## src/rtl/riscv_v_lmul_sequencer.sv

```systemverilog
// riscv_v_lmul_sequencer
//
// Issue-side controller for the vector element datapath. It accepts one decoded
// vector instruction with its vtype/vl/vstart snapshot. It then emits one beat
// per physical register of the LMUL register group, so the downstream decode
// element only ever sees single-register operands with a register-local
// length/start pair.
//
// Ports
//   clk_i, rst_i              clock, synchronous active-high reset
//   in_valid_i / in_ready_o   instruction handshake (ready only while idle)
//   in_vsew_i, in_vlmul_i     vtype fields (element size code, group size code)
//   in_vl_i, in_vstart_i      vector length and first element, in elements
//   in_vs1_i/vs2_i/vd_i       register group base addresses
//   out_valid_o / out_ready_i beat handshake
//   out_vs1_o/vs2_o/vd_o      per-beat register addresses (base + beat, wraps)
//   out_len_o, out_start_o    register-local vl / vstart for this beat
//   out_elem_base_o           global index of the beat's element 0
//   out_beat_o                beat index within the group
//   out_first_o, out_last_o   first / last emitted beat markers
//   done_o, illegal_o         one-cycle retire pulse; illegal qualifies done
module riscv_v_lmul_sequencer #(
  parameter int VLEN      = 128,
  parameter int NUM_VREGS = 32,
  parameter int VL_W      = $clog2(VLEN) + 1
) (
  input  logic            clk_i,
  input  logic            rst_i,
  input  logic            in_valid_i,
  output logic            in_ready_o,
  input  logic [2:0]      in_vsew_i,
  input  logic [2:0]      in_vlmul_i,
  input  logic [VL_W-1:0] in_vl_i,
  input  logic [VL_W-1:0] in_vstart_i,
  input  logic [4:0]      in_vs1_i,
  input  logic [4:0]      in_vs2_i,
  input  logic [4:0]      in_vd_i,
  output logic            out_valid_o,
  input  logic            out_ready_i,
  output logic [4:0]      out_vs1_o,
  output logic [4:0]      out_vs2_o,
  output logic [4:0]      out_vd_o,
  output logic [VL_W-1:0] out_len_o,
  output logic [VL_W-1:0] out_start_o,
  output logic [VL_W-1:0] out_elem_base_o,
  output logic [2:0]      out_beat_o,
  output logic            out_first_o,
  output logic            out_last_o,
  output logic            done_o,
  output logic            illegal_o
);

  // log2 of elements per register at the smallest element size (8 bits)
  localparam int EPR_LOG2 = $clog2(VLEN / 8);

  localparam logic [1:0] S_IDLE  = 2'd0;
  localparam logic [1:0] S_ISSUE = 2'd1;
  localparam logic [1:0] S_DONE  = 2'd2;

  logic [1:0]      state_q, state_d;
  logic [2:0]      beat_q, beat_d;
  logic [2:0]      b0_q, b0_d;
  logic [2:0]      b1_q, b1_d;
  logic [2:0]      epr_log2_q, epr_log2_d;
  logic [VL_W-1:0] vl_eff_q, vl_eff_d;
  logic [VL_W-1:0] vstart_q, vstart_d;
  logic [4:0]      vs1_q, vs1_d;
  logic [4:0]      vs2_q, vs2_d;
  logic [4:0]      vd_q, vd_d;
  logic            illegal_q, illegal_d;

  // Decode of the offered instruction, only used on the acceptance cycle
  logic            sew_legal;
  logic [2:0]      lmul_log2;
  logic [2:0]      dec_epr_log2;
  logic [3:0]      vlmax_log2;
  logic [VL_W-1:0] vlmax;
  logic [VL_W-1:0] dec_vl_eff;
  logic [4:0]      align_mask;
  logic            misaligned;
  logic            dec_illegal;
  logic            dec_zero;
  logic [2:0]      dec_b0;
  logic [2:0]      dec_b1;

  // EPR and LMUL are both powers of two, so all divisions become shifts.
  // b0/b1 are truncated to 3 bits; they only exceed that range when the
  // instruction has zero beats, in which case they are never used.
  always_comb begin
    sew_legal    = (in_vsew_i <= 3'd4);
    lmul_log2    = (in_vlmul_i <= 3'd3) ? in_vlmul_i : 3'd0;
    dec_epr_log2 = sew_legal ? (3'(EPR_LOG2) - in_vsew_i) : 3'd0;
    vlmax_log2   = {1'b0, dec_epr_log2} + {1'b0, lmul_log2};
    vlmax        = VL_W'(1) << vlmax_log2;
    dec_vl_eff   = (in_vl_i < vlmax) ? in_vl_i : vlmax;
    align_mask   = 5'((1 << lmul_log2) - 1);
    misaligned   = |((in_vs1_i | in_vs2_i | in_vd_i) & align_mask);
    dec_illegal  = !sew_legal || (in_vlmul_i == 3'd4) || misaligned;
    dec_zero     = (in_vstart_i >= dec_vl_eff);
    dec_b0       = 3'(in_vstart_i >> dec_epr_log2);
    dec_b1       = 3'((dec_vl_eff - VL_W'(1)) >> dec_epr_log2);
  end

  // Next-state logic: capture everything on acceptance, then walk the beat
  // counter from b0 to b1 one handshake at a time.
  always_comb begin
    state_d    = state_q;
    beat_d     = beat_q;
    b0_d       = b0_q;
    b1_d       = b1_q;
    epr_log2_d = epr_log2_q;
    vl_eff_d   = vl_eff_q;
    vstart_d   = vstart_q;
    vs1_d      = vs1_q;
    vs2_d      = vs2_q;
    vd_d       = vd_q;
    illegal_d  = illegal_q;
    case (state_q)
      S_IDLE: begin
        if (in_valid_i) begin
          beat_d     = dec_b0;
          b0_d       = dec_b0;
          b1_d       = dec_b1;
          epr_log2_d = dec_epr_log2;
          vl_eff_d   = dec_vl_eff;
          vstart_d   = in_vstart_i;
          vs1_d      = in_vs1_i;
          vs2_d      = in_vs2_i;
          vd_d       = in_vd_i;
          illegal_d  = dec_illegal;
          state_d    = (dec_illegal || dec_zero) ? S_DONE : S_ISSUE;
        end
      end
      S_ISSUE: begin
        if (out_ready_i) begin
          if (beat_q == b1_q) begin
            state_d = S_DONE;
          end else begin
            beat_d = beat_q + 3'd1;
          end
        end
      end
      S_DONE: begin
        state_d = S_IDLE;
      end
      default: begin
        state_d = S_IDLE;
      end
    endcase
  end

  // State registers; reset abandons any instruction in flight
  always_ff @(posedge clk_i) begin
    if (rst_i) begin
      state_q    <= S_IDLE;
      beat_q     <= '0;
      b0_q       <= '0;
      b1_q       <= '0;
      epr_log2_q <= '0;
      vl_eff_q   <= '0;
      vstart_q   <= '0;
      vs1_q      <= '0;
      vs2_q      <= '0;
      vd_q       <= '0;
      illegal_q  <= 1'b0;
    end else begin
      state_q    <= state_d;
      beat_q     <= beat_d;
      b0_q       <= b0_d;
      b1_q       <= b1_d;
      epr_log2_q <= epr_log2_d;
      vl_eff_q   <= vl_eff_d;
      vstart_q   <= vstart_d;
      vs1_q      <= vs1_d;
      vs2_q      <= vs2_d;
      vd_q       <= vd_d;
      illegal_q  <= illegal_d;
    end
  end

  // Per-beat register-local view. With all registers cleared by reset every
  // data output below evaluates to zero.
  logic [VL_W-1:0] elem_base;
  logic [VL_W-1:0] epr;
  logic [VL_W-1:0] beat_rem;

  assign elem_base = VL_W'(beat_q) << epr_log2_q;
  assign epr       = VL_W'(1) << epr_log2_q;
  assign beat_rem  = vl_eff_q - elem_base;

  assign in_ready_o      = (state_q == S_IDLE) && !rst_i;
  assign out_valid_o     = (state_q == S_ISSUE);
  assign out_vs1_o       = vs1_q + 5'(beat_q);
  assign out_vs2_o       = vs2_q + 5'(beat_q);
  assign out_vd_o        = vd_q + 5'(beat_q);
  assign out_len_o       = (beat_rem > epr) ? epr : beat_rem;
  assign out_start_o     = (vstart_q > elem_base) ? (vstart_q - elem_base) : '0;
  assign out_elem_base_o = elem_base;
  assign out_beat_o      = beat_q;
  assign out_first_o     = out_valid_o && (beat_q == b0_q);
  assign out_last_o      = out_valid_o && (beat_q == b1_q);
  assign done_o          = (state_q == S_DONE);
  assign illegal_o       = (state_q == S_DONE) && illegal_q;

endmodule

```

## config.mk

```make
export PLATFORM = asap7
export DESIGN_NAME = riscv_v_lmul_sequencer
export DESIGN_NICKNAME = d
export VERILOG_FILES = /design/src/rtl/riscv_v_lmul_sequencer.sv
export SDC_FILE = /design/constraint.sdc
export NUM_CORES = 1
export LEC_CHECK = 0
export BUFFER_PORTS_ARGS = -buffer_cell BUFx2_ASAP7_75t_R
export CAP_MARGIN = 5
export CORE_MARGIN = 1.2
export CORE_UTILIZATION = 50
export CORNER = BC
export CTS_BUF_LIST = BUFx8_ASAP7_75t_R
export DETAILED_ROUTE_END_ITERATION = 12
export PLACE_DENSITY = 0.73
export RECOVER_POWER = 50
export SLEW_MARGIN = 0
export SYNTH_ARGS = -nofsm -noshare
export SYNTH_HDL_FRONTEND = slang
export SYNTH_SLANG_ARGS = --single-unit
```

## constraint.sdc

```tcl
# times in ps, capacitances in fF
create_clock -name clk_i -period 579 [get_ports clk_i]
set_input_delay 0 -clock clk_i [delete_from_list [all_inputs] [get_ports clk_i]]
set_output_delay 0 -clock clk_i [all_outputs]
set_load 0.5 [all_outputs]
```

==> results.tsv, run 1 <==
metric	value	unit
drc	0	
dieWidth	14.2	um
placed_area	75.7	sq um
seq_area_frac_synth	0.194	
worst-slew-pin-transition	188	ps
drt-pass1-iter-count	4	
hold_viol	1	
layout_commonest_cell	BUFx2	
ys_types	45	
grt_pass1_vias	5241	
clk_latency	38	ps
synth_fa_ha_area_frac	0.0548	
crit_fanout	16	
final-setup-viol-count	0	
end_kind	output pin	
cts_setup_buffers	0	
syn_inst	598	
finalCritPeriodShare	0.930	
synth-xor-area-share	0.0881	
worstPathRequired	579	ps
grt_usage	0.0943	
critPathArrivalTime	539	ps
pwr_density_cell	6270	mW/mm^2
grt_first_pass_wirelength	2500	um
violations	negative hold slack	
yosys.area.top_type	DFFHQNx1	
hold_path.class	primary input to flop	
initial_core_util	0.509	
drive_gt1_frac	0.448	
grt-ovfl-total	0	
power	0.500	mW
die-area	201	sq um
route.m3.wl	785	um
clock-sinks	46	
viasPerCell	7.34	
wl_m4	148	um
syn_to_final_growth	15.3	%
wire_per_inst	1.97	um
synthesis.area	69.2	sq um
rsz0062_at_grt	false	
coreArea	136	sq um
critPathMaxStageDelay	77	ps
critPathKind	flop to output pin	
final_max_slew_viol_count	0	
path_clk_slew	15	ps
wl_m2	571	um
fin_skew	2.77	ps
portBuffers	88	
final_util	0.586	
fin_hold_ws	-0.144	ps
numCtsBuffers	5	
syn_avg_cell_area	0.116	sq um
synth-compound-area-share	0.291	
vias	5807	
cts_tree	built	
finalNonFillerCells	791	
period_needed	539	ps
crit_chain	INVx1 -> OR3x1 -> OAI21x1 -> AND2x2 -> INVx1 -> FAx1 -> FAx1 -> INVx1 -> AO21x1 -> AO21x1 -> AO33x2 -> OA221x2 -> OR3x1 -> OR2x2 -> NAND2x1 -> AND4x1 -> AO21x1 -> BUFx2	
ys.flop_type	DFFHQNx1	
ir_drop	0.00243	V
cp-start-kind	flop	
max_freq	1860	MHz
synth_top_area_frac	0.194	
cts_htree_levels	2	
fin_ws	40.5	ps
drt_iter0_markers	188	
synth-seq-cells	46	
drt_wl_total	1560	um
die_h	14.2	um
final_cell_mix	131 x BUFx2, 79 x INVx1, 53 x NAND2x1, 52 x OA211x2, 46 x DFFHQNx1	
clockBufferDepth	2	
synth_nets	655	
core.rowCount	43	
antenna_left	0	
finalWeightedCongestion	0.540	
synthArstFlopShare	0	
pin_count	89	
finalSetupTns	0	ps
clockRootBuffer	BUFx8	
final_area	79.8	sq um
dp_slack	85.9	ps
dp.cells	742	
relSlewSlack	0.413	
crit_slowest_cell	DFFHQNx1	
synth.top_cells.by_area	DFFHQNx1 19%, OA211x2 8.8%, XNOR2x2 6.7%	
synth-simple-area-share	0.282	
synth_warnings	1	
grt_max_degree	51	
outcome	complete, but fails checks	
drv_cap	0	
fin_nets	761	
cts_resized	0	
dpl.hpwl	1250	um
synth_comb_area_leader	compound AO/OA/AOI/OAI gates	
cellLeakagePower	52.1	nW
diodes	0	
## registers in the layout, summed over array words and instances (netlist names)
| name | flops |
|---|---|
| vs1_q | 5 |
| vd_q | 5 |
| state_q | 2 |
| epr_log2_q | 3 |
| vs2_q | 5 |
| out_beat_o | 3 |
| vstart_q | 8 |
| b0_q | 3 |
| vl_eff_q | 8 |
| illegal_q | 1 |
| b1_q | 3 |
## cells by family (layout without fill, tap and decap cells)
kind of cell,count (synthesis),in the layout
AO/OA/AOI/OAI,167,167
XOR/XNOR,38,38
adder cells (fa/ha/maj),20,20
buffers and inverters,114,221
flip-flops,46,46
AND/OR/NAND/NOR,213,213
## cells in the mapped netlist, drive strengths merged (20+ instances only)
master / count
AO21: 37
XNOR2: 29
OR3: 29
AND3: 31
OR2: 20
DFFHQN: 46
NOR2: 29
NAND2: 53
AND2: 27
OA211: 52
BUF: 34
INV: 80
## timing repair
action	in CTS	in global routing
hold buffers	41	0
setup endpoints to repair	0	0
endpoints found under the hold margin	23	0
## power breakdown
group / internal [mW] / switching (mW) / total (mW)
Clock: 0.0423 / 0.0451 / 0.0874
Combinational: 0.139 / 0.127 / 0.266
Sequential: 0.135 / 0.0118 / 0.147
Total: 0.317 / 0.184 / 0.500
## cell type report
type | count | area [sq um]
Multi-Input combinational cell | 438 | 49.5
Timing Repair Buffer | 133 | 9.72
Sequential cell | 46 | 13.4
Clock buffer | 5 | 0.875
Tap cell | 86 | 2.51
Fill cell | 766 | 56.3
Clock inverter | 3 | 0.248
Inverter | 80 | 3.51
## final timing paths
check                                           startpoint                       end  slack (ps)  cells after the start
worst max register to register     state_q[0]$_SDFFE_PP0P_      b1_q[2]$_SDFFE_PP0P_         326                      5
worst min-delay path                        in_vstart_i[6]  vstart_q[6]$_SDFFE_PP0P_        -0.1                      3
worst max-delay path            epr_log2_q[1]$_SDFFE_PP0P_              out_len_o[2]          40                     18
worst min register to register        b1_q[1]$_SDFFE_PP0P_      b1_q[1]$_SDFFE_PP0P_          50                      2
## critical path, delay by kind of cell (launching register included)
| family | cells | cell delay, ps |
|---|---|---|
| buf+inv | 4 | 79 |
| simple gates | 6 | 139 |
| compound gates | 6 | 108 |
| fa+ha+maj | 2 | 92 |
| flops | 1 | 77 |
## routing by layer
layer | vias to the layer above | track usage | part of all wire
M5 | 0 | 0.0220 | 0.034
M3 | 375 | 0.198 | 0.50
M7 | - | 0 | 0
M6 | 0 | 0 | 0
M1 | 2256 | - | -
M4 | 66 | 0.0160 | 0.095
M2 | 3110 | 0.220 | 0.37
Note: power is estimated with default switching activity, not from simulation.
==> inputs of run 2 (changes only) <==
- PLACE_DENSITY: 0.73 -> not set
- PLACE_DENSITY_LB_ADDON: not set -> 0.1
==> results.tsv, run 2 (synthesized netlist as in run 1, its figures left out) <==
metric	value	unit	change
combPwrFrac	0.533		+0.002
switchingPower	0.182	mW	-0.91%
wl_m4	144	um	-2.7%
critPathKind	flop to output pin		
final-setup-viol-count	0		unchanged
p_clk_frac	0.171		-0.004
drt-pass1-iter-count	4		unchanged
worstHoldStart	in_vstart_i[5]		
cellLeakagePower	52.1	nW	about the same
wire_per_inst	1.99	um	+0.83%
pwr_density_cell	6240	mW/mm^2	-0.47%
core.rowCount	43		unchanged
clk_latency	38	ps	about the same
grt_first_pass_wirelength	2500	um	-0.12%
period_needed	542	ps	+3.79 ps
internal_power	0.316	mW	-0.18%
cp-start-kind	flop		
critPathTopFamily	compound AO/OA/AOI/OAI gates		
power	0.498	mW	-0.45%
timing.rr.end	b1_q[2]$_SDFFE_PP0P_		
top_regs	vl_eff_q (8), vstart_q (8)		
die-area	201	sq um	unchanged
holdPathEnd	vstart_q[5]$_SDFFE_PP0P_		
route.m3.wl	795	um	+1.3%
r2r_slack	322	ps	-4 ps
numCtsBuffers	5		unchanged
layout_commonest_cell	BUFx2		
worstPathRequired	579	ps	about the same
viasPerCell	7.36		+0.23%
outcome	finished, final reports clean		
crit_fanout	16		unchanged
die_h	14.2	um	unchanged
initial_core_util	0.509		unchanged
crit_chain	INVx1 -> AO21x1 -> OAI21x1 -> AND2x2 -> INVx1 -> FAx1 -> FAx1 -> INVx1 -> AO21x1 -> AO21x1 -> AO33x2 -> OA221x2 -> OR3x1 -> OR2x2 -> NAND2x1 -> AND4x1 -> AO21x1 -> BUFx2		
finalWeightedCongestion	0.544		+0.67%
crit_buf_inv	4		unchanged
worst-slew-pin-transition	188	ps	+0.493 ps
cts_setup_buffers	0		unchanged
drt_wl_total	1570	um	+0.96%
drive_gt1_frac	0.448		-0.000635
hold_path.class	primary input to flop		
clockRootBuffer	BUFx8		
max_freq	1840	MHz	-0.70%
swShare	0.365		-0.00169
syn_to_final_growth	15.3	%	about the same
path_common_cell	AO21x1		
regToRegStartpoint	state_q[0]$_SDFFE_PP0P_		
finalSetupTns	0	ps	unchanged
relSlewSlack	0.412		-0.00154
ir_drop	0.00220	V	-9.7%
grt_pass1_vias	5290		+0.93%
dpl.hpwl	1250	um	+0.60%
end_kind	output pin		
path_clk_slew	14	ps	about the same
clock-sinks	46		unchanged
final_max_slew_viol_count	0		unchanged
crit_slowest_cell	DFFHQNx1		
grt-ovfl-total	0		unchanged
vias	5828		+0.36%
drc	0		unchanged
antenna_left	0		unchanged
clockBufferDepth	2		unchanged
fin_skew	2.40	ps	-0.360 ps
critPathMaxStageDelay	77	ps	about the same
p_seq_frac	0.295		about the same
portBuffers	88		unchanged
diodes	0		unchanged
whs_path_depth	3		unchanged
grt_max_degree	51		unchanged
cts_htree_levels	2		unchanged
coreArea	136	sq um	unchanged
pin_count	89		unchanged
ctsHoldBuffers	42		+2.4%
fin_nets	762		+0.13%
finalCritPeriodShare	0.937		+0.00654
final_util	0.587		about the same
drv_cap	0		unchanged
dieWidth	14.2	um	unchanged
cts_resized	0		unchanged
r2r_cells	5		unchanged
wl_m2	589	um	+3.2%
rsz0062_at_grt	false		
final_cell_mix	133 x BUFx2, 80 x INVx1, 53 x NAND2x1, 52 x OA211x2, 46 x DFFHQNx1		
hold_viol	0		-1
drt_iter0_markers	220		+17%
cts_tree	built		
critPathArrivalTime	542	ps	+4 ps
grt_usage	0.0951		+0.000726
## run 2: cell type report
| cell class | count | area (sq um) |
|---|---|---|
| repair buffers | 134 | 9.78 |
| clock inverters | 3 | 0.204 |
| multi-input cells | 438 | 49.5 |
| inverters | 80 | 3.51 |
| flip-flops and latches | 46 | 13.4 |
| well taps | 86 | 2.51 |
| clock buffers | 5 | 0.875 |
| fillers | 797 | 56.2 |
## run 2: how the worst max path moves through the flow
stage,cells after the start,endpoint,slack (ps),startpoint
global placement,18,out_len_o[1],91,epr_log2_q[1]$_SDFFE_PP0P_
detailed placement,18,out_len_o[1],83,epr_log2_q[1]$_SDFFE_PP0P_
global route,18,out_len_o[1],19,epr_log2_q[1]$_SDFFE_PP0P_
CTS,18,out_len_o[1],40,epr_log2_q[1]$_SDFFE_PP0P_
finish,18,out_len_o[1],37,epr_log2_q[1]$_SDFFE_PP0P_
floorplan,18,out_len_o[2],134,epr_log2_q[1]$_SDFFE_PP0P_
## run 2: per-layer routing
metal / track usage / share of wire / up-vias
M5: 0.0199 / 0.029 / 0
M7: 0 / 0 / -
M1: - / - / 2258
M6: 0 / 0 / 0
M2: 0.219 / 0.37 / 3160
M4: 0.0205 / 0.091 / 60
M3: 0.200 / 0.51 / 350
## run 2: tightest hold or removal path: cells and delay by family
family	cells	cell delay (ps)
buffers and inverters	2	27
AOI/OAI and AO/OA	1	23
## run 2: power groups by stage
stage / logic [mW] / registers [mW] / clock network (mW)
5_1_grt: 0.278 / 0.148 / 0.0885
2_1_floorplan: 0.217 / 0.147 / 0
3_5_place_dp: 0.259 / 0.151 / 0
3_3_place_gp: 0.257 / 0.151 / 0
6_report: 0.266 / 0.147 / 0.0853
4_1_cts: 0.266 / 0.147 / 0.0854
## run 2: per-stage QoR
step | hold slack, ps | cells | cell area [sq um] | worst slack, ps
after floorplan | -5.27 | 598 | 69.2 | 134
after global placement | 13.2 | 742 | 75.7 | 90.6
after detailed placement | 13.3 | 742 | 75.7 | 83.4
after CTS | 1.38 | 792 | 79.8 | 40.1
after global routing | 1.04 | 792 | 79.8 | 18.7
final | 1.70 | 792 | 79.8 | 36.7
==> inputs of run 3 (changes only) <==
- CORE_UTILIZATION: 50 -> 45
- HOLD_SLACK_MARGIN: not set -> 15.0
==> results.tsv, run 3 (synthesized netlist as in run 1, its figures left out) <==
metric	value	unit	change
outcome	finished, final reports clean		
final-setup-viol-count	0		unchanged
clock-sinks	46		unchanged
hold_path.class	primary input to flop		
finalSetupTns	0	ps	unchanged
drt_wl_total	1620	um	+2.8%
crit_fanout	13		-3
top_regs	vl_eff_q (8), vstart_q (8)		
grt_usage	0.0910		-0.00407
clk_latency	37	ps	about the same
clockRootBuffer	BUFx8		
grt_first_pass_wirelength	2600	um	+4.1%
clockBufferDepth	2		unchanged
critPathKind	flop to output pin		
syn_to_final_growth	19.1	%	
period_needed	548	ps	+5.32 ps
final_cell_mix	164 x BUFx2, 80 x INVx1, 53 x NAND2x1, 52 x OA211x2, 46 x DFFHQNx1		
core.rowCount	45		+4.7%
worst-slew-pin-transition	194	ps	+5.65 ps
wl_m4	109	um	-24%
vias	5815		-0.22%
worstPathRequired	579	ps	about the same
pwr_density_cell	6300	mW/mm^2	+0.98%
max_freq	1830	MHz	-0.97%
layout_commonest_cell	BUFx2		
drive_gt1_frac	0.471		+0.0232
portBuffers	88		unchanged
viasPerCell	7.03		-4.4%
cts_htree_levels	2		unchanged
numCtsBuffers	5		unchanged
final_max_slew_viol_count	0		unchanged
drt-pass1-iter-count	4		unchanged
path_clk_slew	13	ps	about the same
initial_core_util	0.462		-0.0460
end_kind	output pin		
drv_cap	0		unchanged
pin_count	89		unchanged
dieWidth	14.8	um	+4.5%
cp-start-kind	flop		
route.m3.wl	829	um	+4.3%
wire_per_inst	1.96	um	-1.6%
rsz0062_at_grt	false		
die_h	14.8	um	+4.5%
fin_skew	1.32	ps	-1.09 ps
hold_viol	0		unchanged
switchingPower	0.184	mW	+0.93%
internal_power	0.336	mW	+6.2%
fin_nets	793		+4.1%
cts_tree	built		
placed_area	75.7	sq um	about the same
relSlewSlack	0.394		-0.0177
swShare	0.354		-0.0117
die-area	219	sq um	+9.2%
cts_setup_buffers	0		unchanged
drt_iter0_markers	148		-33%
p_clk_frac	0.191		+0.020
drc	0		unchanged
diodes	0		unchanged
combPwrFrac	0.526		-0.007
coreArea	150	sq um	+10%
critPathArrivalTime	548	ps	+5 ps
cellLeakagePower	53.8	nW	+3.3%
wl_m2	638	um	+8.3%
ir_drop	0.00154	V	-30%
finalWeightedCongestion	0.552		+1.6%
antenna_left	0		unchanged
grt_max_degree	51		unchanged
final_area	82.4	sq um	+3.3%
dpl.hpwl	1280	um	+1.9%
p_seq_frac	0.283		-0.012
grt-ovfl-total	0		unchanged
grt_pass1_vias	5624		+6.3%
finalCritPeriodShare	0.946		+0.00919
power	0.519	mW	+4.3%
run 3: cell count changes in the layout (fill, tap and decap cells not counted):
cell,previous run,this run
BUFx2,133,164
BUFx8,5,7
INVx2,1,0
INVx3,1,0
INVx4,1,0
INVx5,0,1
run 3: layer usage:
layer | GRT usage | part of all wire | vias to the layer above
M6 | 0 | 0 | 0
M1 | - | - | 2320
M2 | 0.207 | 0.39 | 3181
M7 | 0 | 0 | -
M3 | 0.194 | 0.51 | 255
M4 | 0.0173 | 0.067 | 59
M5 | 0.0178 | 0.024 | 0
run 3: metrics by stage:
step	worst slack, ps	hold slack [ps]	utilization	cells
floorplan	134	-5.27	-	598
global placement	73.6	13.2	0.506	745
detailed placement	71.4	13.6	0.506	745
CTS	29.6	15.0	0.551	827
global route	4.74	16.2	0.551	827
finish	31.4	15.8	0.551	827
run 3: worst paths after layout:
check	from	endpoint	cells past startpoint	slack, ps
max	epr_log2_q[0]$_SDFFE_PP0P_	out_len_o[1]	16	31
min	in_vl_i[7]	vl_eff_q[7]$_SDFFE_PP0P_	4	16
max reg2reg	state_q[0]$_SDFFE_PP0P_	b1_q[2]$_SDFFE_PP0P_	5	326
min reg2reg	b1_q[1]$_SDFFE_PP0P_	b1_q[1]$_SDFFE_PP0P_	2	50
run 3: layout make-up:
cell class,count,area [sq um]
well taps,90,2.62
multi-input cells,438,49.5
inverters,80,3.50
clock inverters,1,0.102
flip-flops and latches,46,13.4
repair buffers,165,12.0
fillers,872,67.2
clock buffers,7,1.22
run 3: critical path, cell delays in order (launching register included):
cell and delay, ps:
DFFHQNx1 63, INVx1 54, AOI211x1 42, FAx1 36, FAx1 35, FAx1 58
INVx1 17, AO21x1 19, AO21x1 14, AO33x2 28, OA221x2 27, OR3x1 23
OR2x2 21, NAND2x1 20, AND4x1 24, AO21x1 12, BUFx2 13
run 3: power groups by stage:
stage	Combinational (mW)	Clock (mW)	Sequential, mW
after floorplan	0.217	0	0.147
after global placement	0.259	0	0.151
after detailed placement	0.260	0	0.151
after CTS	0.273	0.100	0.147
after global routing	0.286	0.103	0.148
final	0.273	0.0992	0.147
run 3: timing repair:
item	in CTS	in global routing
resized for setup	0	0
hold buffers	74	0
hold endpoints to repair	33	0
